## src/rtl/digit_overlay_if.sv

```systemverilog
// Signal bundle between the video timing / font ROM / field-write side and
// digit_overlay_ctrl. The master drives pixel coordinates, ROM data and write requests.
interface digit_overlay_if;
  logic        video_on;
  logic [9:0]  pixel_x;
  logic [9:0]  pixel_y;
  logic [7:0]  rom_data;
  logic [8:0]  rom_addr;
  logic        wr_req;
  logic [1:0]  wr_sel;
  logic [23:0] wr_data;
  logic        wr_ack;
  logic        busy;
  logic        pix_on;
  logic [1:0]  pix_field;

  modport master (
    output video_on, pixel_x, pixel_y, rom_data, wr_req, wr_sel, wr_data,
    input  rom_addr, wr_ack, busy, pix_on, pix_field
  );

  modport slave (
    input  video_on, pixel_x, pixel_y, rom_data, wr_req, wr_sel, wr_data,
    output rom_addr, wr_ack, busy, pix_on, pix_field
  );
endinterface

```

## src/rtl/digit_overlay_ctrl.sv

```systemverilog
// Draws the date/hour/timer BCD fields through the shared font ROM with a fixed
// two-clock pixel latency; field writes are shadowed and committed in vertical blank.
module digit_overlay_ctrl #(
  parameter logic [4:0] DIGIT_BASE = 5'b10000,
  parameter logic [9:0] X0         = 10'd208,
  parameter logic [9:0] X1         = 10'd288,
  parameter logic [9:0] X2         = 10'd384,
  parameter logic [9:0] Y_DATE     = 10'd64,
  parameter logic [9:0] Y_HOUR     = 10'd224,
  parameter logic [9:0] Y_TIMER    = 10'd384
) (
  input logic            clk,
  input logic            rst_n,
  digit_overlay_if.slave bus
);

  typedef enum logic [0:0] {
    ST_IDLE = 1'b0,
    ST_HOLD = 1'b1
  } state_t;

  localparam logic [9:0] SPAN    = 10'd31;
  localparam logic [9:0] HALF    = 10'd16;
  localparam logic [9:0] BLANK_Y = 10'd480;

  state_t      r_state;
  state_t      w_state_nxt;
  logic        w_ack_nxt;
  logic        w_load;
  logic        w_commit;

  logic [23:0] r_act_date;
  logic [23:0] r_act_hour;
  logic [23:0] r_act_timer;
  logic [23:0] r_shadow;
  logic [1:0]  r_sel;
  logic        r_wr_ack;
  logic        r_busy;

  logic [1:0]  w_row_field;
  logic        w_row_hit;
  logic [1:0]  w_pair;
  logic        w_right;
  logic        w_col_hit;
  logic [2:0]  w_cell;
  logic [23:0] w_word;
  logic [3:0]  w_digit;
  logic        w_hit;
  logic [4:0]  w_code;
  logic [1:0]  w_field;

  logic [8:0]  r_rom_addr;
  logic [1:0]  r_field_d;
  logic [2:0]  r_bit_d;
  logic        r_video_d;
  logic        r_hit_d;
  logic        w_ink;
  logic        r_pix_on;
  logic [1:0]  r_pix_field;

  // Stage 0: locate the pixel in a field row and digit cell, then pick its glyph code
  always_comb begin
    w_row_field = 2'd3;
    w_row_hit   = 1'b0;
    w_pair      = 2'd0;
    w_right     = 1'b0;
    w_col_hit   = 1'b0;
    w_word      = 24'd0;
    w_digit     = 4'd0;
    w_hit       = 1'b0;
    w_code      = 5'd0;
    w_field     = 2'd3;

    if ((bus.pixel_y >= Y_DATE) && (bus.pixel_y <= Y_DATE + SPAN)) begin
      w_row_field = 2'd0;
      w_row_hit   = 1'b1;
    end else if ((bus.pixel_y >= Y_HOUR) && (bus.pixel_y <= Y_HOUR + SPAN)) begin
      w_row_field = 2'd1;
      w_row_hit   = 1'b1;
    end else if ((bus.pixel_y >= Y_TIMER) && (bus.pixel_y <= Y_TIMER + SPAN)) begin
      w_row_field = 2'd2;
      w_row_hit   = 1'b1;
    end else begin
      w_row_field = 2'd3;
      w_row_hit   = 1'b0;
    end

    if ((bus.pixel_x >= X0) && (bus.pixel_x <= X0 + SPAN)) begin
      w_pair    = 2'd0;
      w_right   = (bus.pixel_x >= X0 + HALF);
      w_col_hit = 1'b1;
    end else if ((bus.pixel_x >= X1) && (bus.pixel_x <= X1 + SPAN)) begin
      w_pair    = 2'd1;
      w_right   = (bus.pixel_x >= X1 + HALF);
      w_col_hit = 1'b1;
    end else if ((bus.pixel_x >= X2) && (bus.pixel_x <= X2 + SPAN)) begin
      w_pair    = 2'd2;
      w_right   = (bus.pixel_x >= X2 + HALF);
      w_col_hit = 1'b1;
    end else begin
      w_pair    = 2'd0;
      w_right   = 1'b0;
      w_col_hit = 1'b0;
    end

    w_cell = {w_pair, w_right};

    case (w_row_field)
      2'd0:    w_word = r_act_date;
      2'd1:    w_word = r_act_hour;
      2'd2:    w_word = r_act_timer;
      default: w_word = 24'd0;
    endcase

    case (w_cell)
      3'd0:    w_digit = w_word[23:20];
      3'd1:    w_digit = w_word[19:16];
      3'd2:    w_digit = w_word[15:12];
      3'd3:    w_digit = w_word[11:8];
      3'd4:    w_digit = w_word[7:4];
      3'd5:    w_digit = w_word[3:0];
      default: w_digit = 4'd0;
    endcase

    // Non-decimal nibbles render as the blank glyph and never produce ink
    w_hit = w_row_hit & w_col_hit & (w_digit <= 4'd9);

    if (w_hit) begin
      w_code = DIGIT_BASE + {1'b0, w_digit};
    end else begin
      w_code = 5'd0;
    end

    if (w_row_hit && w_col_hit) begin
      w_field = w_row_field;
    end else begin
      w_field = 2'd3;
    end
  end

  // Stage 1: present the ROM address and carry pixel attributes alongside it
  always_ff @(posedge clk or negedge rst_n) begin
    if (!rst_n) begin
      r_rom_addr <= 9'd0;
      r_field_d  <= 2'd3;
      r_bit_d    <= 3'd0;
      r_video_d  <= 1'b0;
      r_hit_d    <= 1'b0;
    end else begin
      r_rom_addr <= {w_code, bus.pixel_y[4:1]};
      r_field_d  <= w_field;
      r_bit_d    <= bus.pixel_x[3:1];
      r_video_d  <= bus.video_on;
      r_hit_d    <= w_hit;
    end
  end

  // Glyph bit 0 is the leftmost pixel, stored in the ROM word's MSB
  assign w_ink = bus.rom_data[~r_bit_d];

  // Stage 2: register the ink bit from the returned glyph row
  always_ff @(posedge clk or negedge rst_n) begin
    if (!rst_n) begin
      r_pix_on    <= 1'b0;
      r_pix_field <= 2'd3;
    end else begin
      r_pix_on    <= r_video_d & r_hit_d & w_ink;
      r_pix_field <= r_field_d;
    end
  end

  // Write FSM next state: accept into the shadow, commit once in vertical blank
  always_comb begin
    w_state_nxt = r_state;
    w_ack_nxt   = 1'b0;
    w_load      = 1'b0;
    w_commit    = 1'b0;
    case (r_state)
      ST_IDLE: begin
        if (bus.wr_req) begin
          w_ack_nxt = 1'b1;
          if (bus.wr_sel != 2'd3) begin
            w_load      = 1'b1;
            w_state_nxt = ST_HOLD;
          end else begin
            w_state_nxt = ST_IDLE;
          end
        end else begin
          w_state_nxt = ST_IDLE;
        end
      end
      ST_HOLD: begin
        if (bus.pixel_y >= BLANK_Y) begin
          w_commit    = 1'b1;
          w_state_nxt = ST_IDLE;
        end else begin
          w_state_nxt = ST_HOLD;
        end
      end
      default: begin
        w_state_nxt = ST_IDLE;
      end
    endcase
  end

  // Write FSM state and handshake outputs
  always_ff @(posedge clk or negedge rst_n) begin
    if (!rst_n) begin
      r_state  <= ST_IDLE;
      r_wr_ack <= 1'b0;
      r_busy   <= 1'b0;
    end else begin
      r_state  <= w_state_nxt;
      r_wr_ack <= w_ack_nxt;
      r_busy   <= (w_state_nxt == ST_HOLD);
    end
  end

  // Shadow capture on accept; active fields change only on the commit edge
  always_ff @(posedge clk or negedge rst_n) begin
    if (!rst_n) begin
      r_shadow    <= 24'd0;
      r_sel       <= 2'd0;
      r_act_date  <= 24'd0;
      r_act_hour  <= 24'd0;
      r_act_timer <= 24'd0;
    end else begin
      if (w_load) begin
        r_shadow <= bus.wr_data;
        r_sel    <= bus.wr_sel;
      end
      if (w_commit) begin
        case (r_sel)
          2'd0:    r_act_date  <= r_shadow;
          2'd1:    r_act_hour  <= r_shadow;
          2'd2:    r_act_timer <= r_shadow;
          default: r_act_date  <= r_act_date;
        endcase
      end
    end
  end

  assign bus.rom_addr  = r_rom_addr;
  assign bus.pix_on    = r_pix_on;
  assign bus.pix_field = r_pix_field;
  assign bus.wr_ack    = r_wr_ack;
  assign bus.busy      = r_busy;

endmodule
```

## src/flat_wrapper.sv

```systemverilog
// flat-port wrapper written by rule: the top's interface ports become plain ports
module digit_overlay_ctrl_flat 
#(
  parameter logic [4:0] DIGIT_BASE = 5'b10000,
  parameter logic [9:0] X0         = 10'd208,
  parameter logic [9:0] X1         = 10'd288,
  parameter logic [9:0] X2         = 10'd384,
  parameter logic [9:0] Y_DATE     = 10'd64,
  parameter logic [9:0] Y_HOUR     = 10'd224,
  parameter logic [9:0] Y_TIMER    = 10'd384
)
  (clk, rst_n, bus_video_on, bus_pixel_x, bus_pixel_y, bus_rom_data, bus_wr_req, bus_wr_sel, bus_wr_data, bus_rom_addr, bus_wr_ack, bus_busy, bus_pix_on, bus_pix_field);
  digit_overlay_if bus_i ();
  input logic clk;
  input logic rst_n;
  input wire logic [$bits(bus_i.video_on)-1:0] bus_video_on;
  input wire logic [$bits(bus_i.pixel_x)-1:0] bus_pixel_x;
  input wire logic [$bits(bus_i.pixel_y)-1:0] bus_pixel_y;
  input wire logic [$bits(bus_i.rom_data)-1:0] bus_rom_data;
  input wire logic [$bits(bus_i.wr_req)-1:0] bus_wr_req;
  input wire logic [$bits(bus_i.wr_sel)-1:0] bus_wr_sel;
  input wire logic [$bits(bus_i.wr_data)-1:0] bus_wr_data;
  output wire logic [$bits(bus_i.rom_addr)-1:0] bus_rom_addr;
  output wire logic [$bits(bus_i.wr_ack)-1:0] bus_wr_ack;
  output wire logic [$bits(bus_i.busy)-1:0] bus_busy;
  output wire logic [$bits(bus_i.pix_on)-1:0] bus_pix_on;
  output wire logic [$bits(bus_i.pix_field)-1:0] bus_pix_field;
  assign bus_i.video_on = bus_video_on;
  assign bus_i.pixel_x = bus_pixel_x;
  assign bus_i.pixel_y = bus_pixel_y;
  assign bus_i.rom_data = bus_rom_data;
  assign bus_i.wr_req = bus_wr_req;
  assign bus_i.wr_sel = bus_wr_sel;
  assign bus_i.wr_data = bus_wr_data;
  assign bus_rom_addr = bus_i.rom_addr;
  assign bus_wr_ack = bus_i.wr_ack;
  assign bus_busy = bus_i.busy;
  assign bus_pix_on = bus_i.pix_on;
  assign bus_pix_field = bus_i.pix_field;
  digit_overlay_ctrl #(.DIGIT_BASE(DIGIT_BASE), .X0(X0), .X1(X1), .X2(X2), .Y_DATE(Y_DATE), .Y_HOUR(Y_HOUR), .Y_TIMER(Y_TIMER)) u_core (.clk(clk), .rst_n(rst_n), .bus(bus_i));
endmodule
```

## config.mk

```make
export PLATFORM = ihp-sg13g2
export DESIGN_NAME = digit_overlay_ctrl_flat
export DESIGN_NICKNAME = d
export VERILOG_FILES = /design/src/rtl/digit_overlay_if.sv /design/src/rtl/digit_overlay_ctrl.sv /design/src/flat_wrapper.sv
export SDC_FILE = /design/constraint.sdc
export NUM_CORES = 1
export LEC_CHECK = 0
export ABC_CLOCK_PERIOD_IN_PS = 1100
export BUFFER_PORTS_ARGS = -buffer_cell sg13g2_buf_2
export CORE_MARGIN = 25
export CORE_UTILIZATION = 40
export CTS_CLUSTER_DIAMETER = 120
export CTS_CLUSTER_SIZE = 4
export DETAILED_ROUTE_END_ITERATION = 6
export MAX_ROUTING_LAYER = Metal4
export PLACE_DENSITY = 0.59
export SLEW_MARGIN = 5
export SYNTH_ARGS = -nofsm -noshare
export SYNTH_HDL_FRONTEND = slang
export SYNTH_SLANG_ARGS = --single-unit
```

## constraint.sdc

```tcl
create_clock -name clk -period 1.1 [get_ports clk]
set_input_delay 0.055 -clock clk [delete_from_list [all_inputs] [get_ports clk]]
set_output_delay 0.055 -clock clk [all_outputs]
set_load 0.1 [all_outputs]
```

# Word-level counts from Yosys, hierarchy flattened
# Cells that the tools add are included.
dict set report op_classes {
  add_sub_neg 1
  order_cmp 18
  n_reduce_logical 13
  muxes 30
  n_bitwise 6
  eq_ne 10
}
# op count
set ops {}
lappend ops {{24-bit case mux with 3 select lines} 1}
lappend ops {{10-bit by 9-bit greater-or-equal comparator with 1-bit output (second input constant)} 6}
lappend ops {{10-bit by 8-bit greater-or-equal comparator with 1-bit output (second input constant)} 3}
lappend ops {{10-bit by 9-bit <= comparator with 1-bit output (second input constant)} 3}
lappend ops {{4-bit case mux with 6 select lines} 1}
lappend ops {{10-bit by 8-bit <= comparator with 1-bit output (second input constant)} 2}
lappend ops {{1-bit two-way mux} 19}
lappend ops {{2-bit two-way mux} 6}
lappend ops {{10-bit by 7-bit greater-or-equal comparator with 1-bit output (second input constant)} 1}
lappend ops {{10-bit by 7-bit <= comparator with 1-bit output (second input constant)} 1}
lappend ops {{1-bit logical AND} 7}
lappend ops {{3-bit by 2-bit equality test with 1-bit output (second input constant)} 2}
lappend ops {{3-bit equality test (second input constant)} 2}
lappend ops {{2-bit AND reduction} 3}
lappend ops {{5-bit by 4-bit adder with 5-bit output (first input constant)} 1}
lappend ops {{5-bit two-way mux} 1}
lappend ops {{1-bit bitwise AND} 4}
lappend ops {{2-bit by 1-bit equality test with 1-bit output (second input constant)} 2}
lappend ops {{2-bit equality test (second input constant)} 2}
lappend ops {{4-bit <= comparator (second input constant)} 1}
lappend ops {{2-bit zero test} 2}
lappend ops {{3-bit by 4-bit less-than comparator with 1-bit output (second input constant)} 1}
lappend ops {{1-bit binary-select mux with 3-bit select} 1}
lappend ops {{3-bit by 1-bit equality test with 1-bit output (second input constant)} 1}
lappend ops {{other kinds (5)} 5}
dict set report word_totals {
  regBits 119
  wordCells 92
  out_inout_bits 14
}

# Depth between registers and ports, before layout
# Gate-level depths: netlist (run 1).
dict set report depth {
  word_depth 11
  mapped_depth 10
}

# Worst setup path before layout (run 1)
# Ideal clock, no wire load.
dict set report synth_timing {
  kind {register to register}
  from {register u_core.r_state}
  to {register u_core.r_shadow[10]}
  synth_period_minus_slack_ns 1.409
  stages_incl_launch_ff 6
  path_slack_ns -0.309
  arrival_ns 1.287
  path_buffers 2
  setup_time_ns 0.122
  path_cell_list {dfrbpq_1 nand2b_1 a21o_1 buf_1 buf_1 mux2_1}
}
dict set report synth_between {
  elab_chain_len 1
}
# element line_no
set synth_rtl {}
lappend synth_rtl {{start: declaration} digit_overlay_ctrl.sv:26} ;# state_t r_state;
lappend synth_rtl {{start signal: assignment} digit_overlay_ctrl.sv:213} ;# r_state <= w_state_nxt;
lappend synth_rtl {{1-bit two-way mux} digit_overlay_ctrl.sv:178} ;# case (r_state)
lappend synth_rtl {{end signal: assignment} digit_overlay_ctrl.sv:229} ;# r_shadow <= bus.wr_data;
lappend synth_rtl {{end: declaration} digit_overlay_ctrl.sv:35} ;# logic [23:0] r_shadow;
# Every way passes these cells.
# A chain may end at the register's enable or synchronous reset.

# Final worst setup path (run 1)
dict set report layout_timing {
  from {register u_core.r_act_date[5]}
  to {register u_core.r_rom_addr[5], in the netlist u_core.bus.rom_addr[5]}
}
dict set report layout_between {
  elab_chain_len 5
  word_cells_on_any_way 6
}
# element line_no
set layout_rtl {}
lappend layout_rtl {{start: declaration} digit_overlay_ctrl.sv:32} ;# logic [23:0] r_act_date;
lappend layout_rtl {{start signal: assignment} digit_overlay_ctrl.sv:234} ;# 2'd0: r_act_date <= r_shadow;
lappend layout_rtl {{start signal: assignment} digit_overlay_ctrl.sv:237} ;# default: r_act_date <= r_act_date;
lappend layout_rtl {{24-bit case mux with 3 select lines *} digit_overlay_ctrl.sv:108} ;# case (w_row_field)
lappend layout_rtl {{4-bit case mux with 6 select lines *} digit_overlay_ctrl.sv:115} ;# case (w_cell)
lappend layout_rtl {{4-bit <= comparator} digit_overlay_ctrl.sv:126} ;# w_hit = w_row_hit & w_col_hit & (w_digit <= 4'd9);
lappend layout_rtl {{1-bit bitwise AND} digit_overlay_ctrl.sv:126}
lappend layout_rtl {{5-bit two-way mux *} digit_overlay_ctrl.sv:128} ;# if (w_hit) begin
lappend layout_rtl {{net u_core.w_code[1]} digit_overlay_ctrl.sv:49} ;# logic [4:0] w_code;
lappend layout_rtl {{end signal: assignment} digit_overlay_ctrl.sv:150} ;# r_rom_addr <= {w_code, bus.pixel_y[4:1]};
lappend layout_rtl {{end: declaration} digit_overlay_ctrl.sv:52} ;# logic [8:0] r_rom_addr;
# The timed path passes the listed nets; every way through them passes the cells marked *.

==> flow_summary.ini, run 1 <==
[run_status]
status = finished with violations
violations = max-fanout violations, negative setup slack

[global_routing]
grt_max_degree = 17
grtUsageTotal_pct = 8.88
antenna_found_initial = 0
grt_pass1_wl_mm = 30.7
grt_pass1_vias = 4529
grt-ovfl-total = 0

[clock_network]
h-tree-depth = 5
clockBufferDepth = 3
cts_buffers = 49
tritoncts = done
cts_sinks = 118
clk_pin_slew_ns = 0.02
clock_latency_ns = 0.37
root_buffer = buf_8

[floorplanning]
fp.coreArea_mm2 = 0.0234
io_pins = 72
chipWidth_um = 206
nWellTaps = 0
rows = 40
die_h_um = 206
start_util_pct = 41.4
dieArea_mm2 = 0.0423

[critical_path]
arrival_ns = 1.40
cpMaxStageDelayCell = dfrbpq_1
cp.required_ns = 1.35
path_buf_inv = 4
path_class = flip-flop to flip-flop
path_cells = and4_1 > a221oi_1 > nand2b_1 > nand4_1 > buf_1 > buf_1 > buf_1 > buf_1 > and2_1
crit_path_max_fanout = 2
start_kind = flip-flop
crit_top_cell = buf_1
slowest_delay_ns = 0.19
cp_top_family = simple AND/OR/NAND/NOR gates
worstSetupEndpointType = flip-flop

[yosys]
synth_comb_area_leader = multiplexers
yosysTopAreaCell = dfrbpq_1
synthesis.area_mm2 = 0.00971
synth_cell_types = 30
yosys.area_share.simple_pct = 12.5
synth_area_per_cell_um2 = 21.6
yosys_warnings = 1
ys_ff_latch = 118
synthCells = 449
synthMuxAreaShare_pct = 15.6
synth_nets = 507
ys_seq_area_share_pct = 59.6
synth_compound_area_share_pct = 6.65
synthTopCellsByArea = dfrbpq_1 60%, mux2_1 15%, o21ai_1 2.4%
synth_xor_xnor_area_share_pct = 0.449
synth_top_area_share_pct = 59.6

[final_layout]
diodes = 0
final_util_pct = 56.3
stdcell_area_mm2 = 0.0132
drive_above_1_share_pct = 24.0
fillerInstances = 1192
areaGrowthSynthToFinish_pct = 36.1
instances_no_fill = 691
nets = 740

[placed_design]
place_congestion = 0.717
placed_cells = 586
placed_area_mm2 = 0.0110
hpwl_mm = 14.9
io_buffers = 69

[sta]
tightest_slew_ns = 0.250
final.min_clock_period_ns = 1.14
fmaxAchievable_mhz = 874
maxSlewHeadroom_pct = 90.0
final-setup-viol-count = 2
post-route-period-util_pct = 104
finalClockSkew_ns = 0.0110
worst_slack_ns = -0.0441
rsz0062_at_grt = yes
finalMaxSlewViolations = 0
drv_fanout = 1
finalHoldViolCount = 0
fin_hold_ws_ns = 0.0411

[route]
wl_per_cell_um = 28.4
antenna_left = 0
wl_metal2_mm = 9.56
avgViaCountPerCell = 5.84
drt-pass1-iter-count = 4
vias = 4038
first_iter_violations = 157
drc = 0
drt_wl_total_mm = 19.6
wl_metal3_mm = 9.52
wl_metal4_um = 535

[power_and_ir_drop]
power.density_mw_per_mm2 = 1230
power.total_mw = 16.2
peakVddDrop_v = 0.0268
p_leak_nw = 760

[worst_hold_path]
hold_path_class = primary input to flip-flop

[run]
maxCapViolations = 0
## flip-flops by register name (all words and copies together) (netlist names)
name                  flops
u_core.r_shadow          24
u_core.r_field_d          2
u_core.r_hit_d            1
u_core.r_video_d          1
u_core.r_act_timer       24
u_core.bus.pix_on         1
u_core.r_act_date        24
u_core.r_sel              2
u_core.r_act_hour        24
u_core.bus.pix_field      2
u_core.bus.rom_addr       8
u_core.r_bit_d            3
u_core.bus.wr_ack         1
u_core.r_state            1
## per-stage QoR
stage | TNS, ns | worst slack [ns]
3_3_place_gp | -5.76 | -0.181
2_1_floorplan | -0.388 | -0.0765
4_1_cts | 0 | 0.00598
5_1_grt | -0.349 | -0.113
3_5_place_dp | -10.78 | -0.204
6_report | -0.0461 | -0.0441
## layer usage
metal	part of all wire [%]	track usage [%]	vias up
Metal1	-	-	2175
Metal2	49	14.5	1803
Metal3	49	11.1	60
Metal4	2.7	0.428	0
Metal5	0	-	-
## area by class of cell
class / instances / area [um^2] / area share [%]
multi-input cells: 272 / 3430 / 25.9
inverters: 26 / 147 / 1.11
flip-flops and latches: 118 / 5790 / 43.8
clock inverters: 10 / 54.4 / 0.412
clock buffers: 50 / 1510 / 11.4
repair buffers: 215 / 2280 / 17.3
## cells in the mapped netlist
cell type	n
dfrbpq_1	118
mux2_1	79
nand2_1	28
inv_1	26
o21ai_1	26
a22oi_1	21
buf_2	19
or3_1	16
nand3_1	14
nand4_1	12
nor2_1	12
nand2b_1	11
a221oi_1	8
buf_1	7
and2_1	6
and4_1	6
nor2b_1	6
nor3_1	6
buf_8	5
a21o_1	3
a21oi_1	3
xor2_1	3
and3_1	2
buf_4	2
mux4_1	2
nand3b_1	2
nor4_1	2
or2_1	2
and3_2	1
nor2_2	1
## final timing paths
| kind | cells after the start | slack (ns) | end | startpoint |
|---|---|---|---|---|
| min in group asynchronous | 2 | 0.32 | u_core.bus.wr_ack | rst_n |
| max | 9 | -0.04 | u_core.bus.rom_addr[5] | u_core.r_act_date[5] |
| min reg2reg | 0 | 0.19 | u_core.bus.pix_field[1] | u_core.r_field_d[1] |
| max in group asynchronous | 5 | 0.26 | u_core.r_act_timer[3] | rst_n |
| max reg2reg | 9 | -0.04 | u_core.bus.rom_addr[5] | u_core.r_act_date[5] |
| min | 4 | 0.04 | u_core.r_field_d[1] | bus_pixel_y[5] |
## cell usage in the layout (no fill, tap or decap), drive strengths merged
cell type,synthesis,final
a21o,3,3
a21oi,3,3
a221oi,8,8
a22oi,21,21
and2,6,6
and3,3,3
and4,6,6
buf,33,228
dfrbpq,118,118
dlygate4sd3,0,37
inv,26,36
mux2,79,79
mux4,2,2
nand2,28,28
nand2b,11,11
nand3,14,14
nand3b,2,2
nand4,12,12
nor2,13,13
nor2b,6,6
nor3,6,6
nor4,2,2
o21ai,26,26
or2,2,2
or3,16,16
xor2,3,3
## report_power, final
part,total [mW],switching [mW],internal (mW)
combinational,1.67,0.626,1.04
sequential,8.50,0.623,7.87
clock,6.04,1.70,4.34
total,16.2,2.95,13.3
## timing repair
item,CTS,global route
setup endpoints to repair,1,11
pin swaps,1,15
endpoints found under the hold margin,37,0
hold buffers,37,0
gates resized for setup,0,9
setup buffers,0,8
## worst register-to-register path, delay by kind of cell (launching register included)
| family | cells | stage delay (ns) |
|---|---|---|
| buf+inv | 4 | 0.30 |
| simple gates | 4 | 0.43 |
| flops | 1 | 0.19 |
| compound gates | 1 | 0.11 |
## logic make-up after synthesis
family	after synthesis
xor gates and xnor gates	3
muxes	81
AOI/OAI and AO/OA	61
and+or+nand+nor	127
DFF	118
buffers and inverters	59
Power figures use the tool's default switching activity.
==> run 2: changes to the inputs <==
ABC_AREA = 1   (was default)
PLACE_DENSITY = 0.63   (was 0.59)
SETUP_SLACK_MARGIN = 0.2   (was default)
==> run 2 against run 1 <==
The run ends with max-fanout violations unresolved. First-iteration DRC count grew 2.5%. Worst setup slack improved by 0.15 ns. Global-route usage rose by 0.17 points. Critical path depth stayed put. Sequential share of layout area decreased by 1.9 points. Utilization grew 2.4 points. Via count is 17% higher. Die area is 0.61% higher. Synthesized area up 0.80%. Synthesized cell count up 30%. Final area up 4.6%. Wire length increased by 5.7%.
==> flow_summary.ini, run 2 <==
[final_layout]
instances_no_fill = 835
final_util_pct = 58.8
areaGrowthSynthToFinish_pct = 41.2
drive_above_1_share_pct = 26.1
nets = 884
final_cell_mix = 122 x nand2_1, 114 x dfrbpq_1, 85 x buf_2
final_common_cell = nand2_1
fillerInstances = 1212
diodes = 0

[sta]
tightest_slew_ns = 0.319
drv_fanout = 1
rsz0062_at_grt = yes
finalClockSkew_ns = 0.00788
final-setup-viol-count = 0
fmaxAchievable_mhz = 1010
post-route-period-util_pct = 90.4
finalMaxSlewViolations = 0
finalHoldViolCount = 0
final.min_clock_period_ns = 0.995
setup_tns_ns = 0
maxSlewHeadroom_pct = 87.3
fin_hold_ws_ns = 0.0231

[yosys]
ys_seq_area_share_pct = 59.1
synth_most_common_cell = nand2_1
yosys_warnings = 1
synth_cell_types = 26
synth_top_area_share_pct = 59.1
synth_nets = 640
synth_xor_xnor_area_share_pct = 0
synthMuxAreaShare_pct = 0.185
synth_comb_area_leader = simple AND/OR/NAND/NOR gates
synth_compound_area_share_pct = 11.4
synth_common_cells = 130 x nand2_1, 118 x dfrbpq_1, 78 x o21ai_1, 58 x nand3_1, 46 x inv_1
synth_area_per_cell_um2 = 16.8
yosysTopAreaCell = dfrbpq_1
ys.flop_type = dfrbpq_1
yosys.area_share.simple_pct = 21.6
synthTopCellsByArea = dfrbpq_1 59%, nand2_1 9.6%, o21ai_1 7.2%
synthesis.area_mm2 = 0.00979
synthCells = 582
ys_ff_latch = 118

[global_routing]
grt_pass1_wl_mm = 32.0
antenna_found_initial = 0
grt_use_metal2_pct = 15.6
grtUsageTotal_pct = 9.06
grt_max_degree = 17
grt_util_metal3_pct = 11.0
gr-max-usage-layer = Metal2
grt-ovfl-total = 0
grt_pass1_vias = 4971
grtUsagemetal4_pct = 0

[floorplanning]
io_pins = 72
rows = 40
die_h_um = 206
nWellTaps = 0
chipWidth_um = 206
dieArea_mm2 = 0.0426
fp.coreArea_mm2 = 0.0235
start_util_pct = 41.6

[route]
drt-pass1-iter-count = 4
first_iter_violations = 161
drt_wl_total_mm = 20.7
antenna_left = 0
drc = 0
vias = 4708
wl_per_cell_um = 24.8
avgViaCountPerCell = 5.64

[critical_path]
worstSetupEndpointType = flip-flop
cp.required_ns = 1.34
r2r-end = u_core.bus.rom_addr[7]
reg2regPathDepth = 9
crit_path_max_fanout = 5
arrival_ns = 1.24
r2r-start = u_core.r_act_hour[14]
path_class = flip-flop to flip-flop
r2r_slack_ns = 0.11
start_kind = flip-flop

[power_and_ir_drop]
peakVddDrop_v = 0.0102
power.density_mw_per_mm2 = 1180
power.total_mw = 16.3
p_leak_nw = 732

[run]
maxCapViolations = 0

[worst_hold_path]
min_from = bus_rom_data[6]
hold_end = u_core.bus.pix_on
hold_path_class = primary input to flip-flop
holdPathStages = 4

[clock_network]
root_buffer = buf_8
cts_buffers = 49
clk_pin_slew_ns = 0.02
h-tree-depth = 5
cts_sinks = 118
tritoncts = done
clockBufferDepth = 3
clock_latency_ns = 0.37

[placed_design]
hpwl_mm = 15.5
place_congestion = 0.668
placed_cells = 722
io_buffers = 69

[run_status]
violations = max-fanout violations
status = finished with violations
==> run 2: worst max-delay path by stage <==
stage / startpoint / endpoint / slack, ns
2_1_floorplan: bus_pixel_y[5] / u_core.r_act_date[10] / 0.12
3_3_place_gp: bus_pixel_y[7] / u_core.bus.rom_addr[4] / -0.13
3_5_place_dp: bus_pixel_y[7] / u_core.bus.rom_addr[7] / -0.17
4_1_cts: u_core.r_act_date[17] / u_core.bus.rom_addr[7] / 0.12
5_1_grt: u_core.r_act_hour[17] / u_core.bus.rom_addr[6] / 0.05
6_report: u_core.r_act_hour[14] / u_core.bus.rom_addr[7] / 0.11
==> run 2: logic make-up (layout without fill, tap and decap cells) <==
family,after synthesis,in the layout
mux,1,1
flops,118,118
compound gates,121,121
simple gates,258,258
buf+inv,84,337
==> run 2: worst max-delay path, stage by stage, from the launching register on <==
cell	delay, ns
dfrbpq_1	0.17
nand3_1	0.04
nand3_1	0.13
nand2_1	0.07
nand2_2	0.06
nor3_2	0.11
nand2_2	0.07
nand2_2	0.04
nand2_2	0.09
nor2b_1	0.07
==> run 2: stage by stage <==
| stage | instance area (um^2) | worst slack (ns) |
|---|---|---|
| final | 13800 | 0.105 |
| after global routing | 13800 | 0.0546 |
| after CTS | 13500 | 0.123 |
| after detailed placement | 11200 | -0.173 |
| after global placement | 11200 | -0.131 |
| after floorplan | 9930 | 0.120 |
==> run 2: final cells by class <==
cell class | instances | area (um^2) | area share, %
multi-input cells | 380 | 3310 | 23.9
clock buffers | 50 | 1510 | 10.9
inverters | 48 | 272 | 1.97
clock inverters | 10 | 54.4 | 0.394
flip-flops and latches | 118 | 5790 | 41.9
repair buffers | 229 | 2880 | 20.9
==> run 2: what timing repair did <==
item / CTS / global route
setup buffers: 6 / 7
hold buffers: 40 / 0
endpoints found under the hold margin: 40 / 0
pin swaps: 11 / 15
resized for setup: 14 / 40
setup endpoints to repair: 35 / 66
==> run 2: where the power goes <==
| group | internal (mW) | switching [mW] | total [mW] |
|---|---|---|---|
| logic | 0.871 | 1.01 | 1.88 |
| registers | 7.82 | 0.571 | 8.39 |
| clock network | 4.34 | 1.67 | 6.01 |
==> run 2: metal layers <==
layer	vias to the layer above	routed length (um)
Metal1	2516	-
Metal2	2113	10900
Metal3	79	9440
Metal4	0	431
Metal5	-	0
==> run 3: changes to the inputs <==
ABC_CLOCK_PERIOD_IN_PS = 990   (was 1100)
CORE_MARGIN = 20   (was 25)
PLACE_DENSITY = 0.61   (was 0.63)
clock period = 0.99 ns   (was 1.1 ns; I/O delays follow)
==> run 3 against run 2 <==
Critical path depth stayed put. Combinational power up 44%. The run still ends with max-fanout violations unresolved. Sequential cell count is the same. Total power up 15%. Critical endpoint unchanged. Clock skew up 0.0015 ns. Worst setup slack lost 0.099 ns.
==> flow_summary.ini, run 3 (synthesis results as in run 2) <==
[sta]
tightest_slew_ns = 0.225
drv_fanout = 1
finalMaxSlewViolations = 0
fmaxAchievable_mhz = 1020
final.min_clock_period_ns = 0.984
final-setup-viol-count = 0
finalHoldViolCount = 0
finalClockSkew_ns = 0.00936
post-route-period-util_pct = 99.4
worst_slack_ns = 0.00603
maxSlewHeadroom_pct = 91.0
rsz0062_at_grt = yes
fin_hold_ws_ns = 0.0180

[critical_path]
cp_top_family = simple AND/OR/NAND/NOR gates
r2r-end = u_core.bus.rom_addr[7]
slowest_delay_ns = 0.19
r2r-start = u_core.r_act_hour[21]
cp.depth = 9
arrival_ns = 1.22
start_kind = flip-flop
path_cells = nand3_1 > nand3_1 > nand2_2 > nand3_1 > nor2_2 > nand2_1 > nand2_2 > nand2_2 > nor2b_1
worstSetupEndpointType = flip-flop
path_buf_inv = 0
r2r_slack_ns = 0.006
reg2regPathDepth = 9
cpMaxStageDelayCell = dfrbpq_1
cp.required_ns = 1.23
path_class = flip-flop to flip-flop
crit_path_max_fanout = 5

[clock_network]
cts_buffers = 49
h-tree-depth = 5
clockBufferDepth = 3
clock_latency_ns = 0.37
tritoncts = done
root_buffer = buf_8
cts_sinks = 118
clk_pin_slew_ns = 0.02

[placed_design]
placed_cells = 728
place_congestion = 0.658
hpwl_mm = 14.8
dp_slack_ns = -0.191
placed_area_mm2 = 0.0112
io_buffers = 69

[final_layout]
diodes = 0
nets = 895
final_common_cell = nand2_1
stdcell_area_mm2 = 0.0153
drive_above_1_share_pct = 37.5
instances_no_fill = 846
areaGrowthSynthToFinish_pct = 56.5
final_cell_mix = 107 x nand2_1, 103 x dfrbpq_1, 79 x buf_8
final_util_pct = 64.9

[route]
wl_metal4_um = 280
avgViaCountPerCell = 5.66
antenna_left = 0
drc = 0
first_iter_violations = 130
wl_metal2_mm = 11.4
vias = 4785
wl_metal3_mm = 9.46
drt-pass1-iter-count = 4
wl_per_cell_um = 25.0
drt_wl_total_mm = 21.1

[global_routing]
grt_pass1_vias = 5103
grt_pass1_wl_mm = 32.8
grt_max_degree = 17
grtUsageTotal_pct = 10.1
antenna_found_initial = 0
grt-ovfl-total = 0

[floorplanning]
chipWidth_um = 196
dieArea_mm2 = 0.0386
io_pins = 72
die_h_um = 196
nWellTaps = 0
fp.coreArea_mm2 = 0.0236
start_util_pct = 41.5
rows = 40

[power_and_ir_drop]
peakVddDrop_v = 0.0139
p_leak_nw = 694
power.density_mw_per_mm2 = 1230

[run_status]
violations = max-fanout violations
status = finished with violations

[worst_hold_path]
hold_path_class = primary input to asynchronous set/reset pin

[run]
maxCapViolations = 0
## run 3: cell count changes in the layout (fill, tap and decap cells not counted), sizes merged
cell and delta:
buf +13, dlygate4sd2 -2
## run 3: area by class of cell
cell class                      count  area [um^2]
Clock buffer                       50         1510
Clock inverter                     10         54.4
Fill cell                        1075         8270
Inverter                           48          272
Multi-Input combinational cell    380         3580
Sequential cell                   118         5810
Timing Repair Buffer              240         4090
## run 3: metrics by stage
step	power (mW)	setup TNS, ns
3_3_place_gp	11.0	-8.56
5_1_grt	19.5	-0.136
6_report	18.8	0
2_1_floorplan	10.3	0
3_5_place_dp	11.1	-9.75
4_1_cts	18.4	0
## run 3: routing by layer
layer / global-route usage, % / vias up / share of wire [%]
Metal3: 12.2 / 61 / 45
Metal1: - / 2553 / -
Metal5: - / - / 0
Metal2: 17.4 / 2171 / 54
Metal4: 0.0918 / 0 / 1.3
## run 3: how the worst max path moves through the flow
stage | start | end
global route | u_core.r_act_timer[14] | u_core.bus.rom_addr[7]
global placement | bus_pixel_y[5] | u_core.bus.rom_addr[7]
detailed placement | bus_pixel_y[5] | u_core.bus.rom_addr[4]
CTS | u_core.r_act_timer[22] | u_core.bus.rom_addr[7]
floorplan | u_core.r_state | u_core.r_act_date[10]
finish | u_core.r_act_hour[21] | u_core.bus.rom_addr[7]
## run 3: worst reg2reg max path: stages, from the launching register on
cell	delay [ns]
dfrbpq_1	0.19
nand3_1	0.05
nand3_1	0.12
nand2_2	0.05
nand3_1	0.09
nor2_2	0.08
nand2_1	0.07
nand2_2	0.05
nand2_2	0.09
nor2b_1	0.07
## run 3: repair_timing
| action | in CTS | in global routing |
|---|---|---|
| hold buffers | 38 | 0 |
| hold endpoints to repair | 36 | 0 |
| gates resized for setup | 144 | 72 |
| setup endpoints to repair | 118 | 110 |
| setup buffers | 13 | 7 |
| pin swaps | 20 | 13 |
## run 3: report_power, final
| part | internal, mW | total [mW] | switching, mW |
|---|---|---|---|
| logic | 1.41 | 2.71 | 1.30 |
| clock network | 4.82 | 6.68 | 1.86 |
| registers | 8.73 | 9.41 | 0.683 |
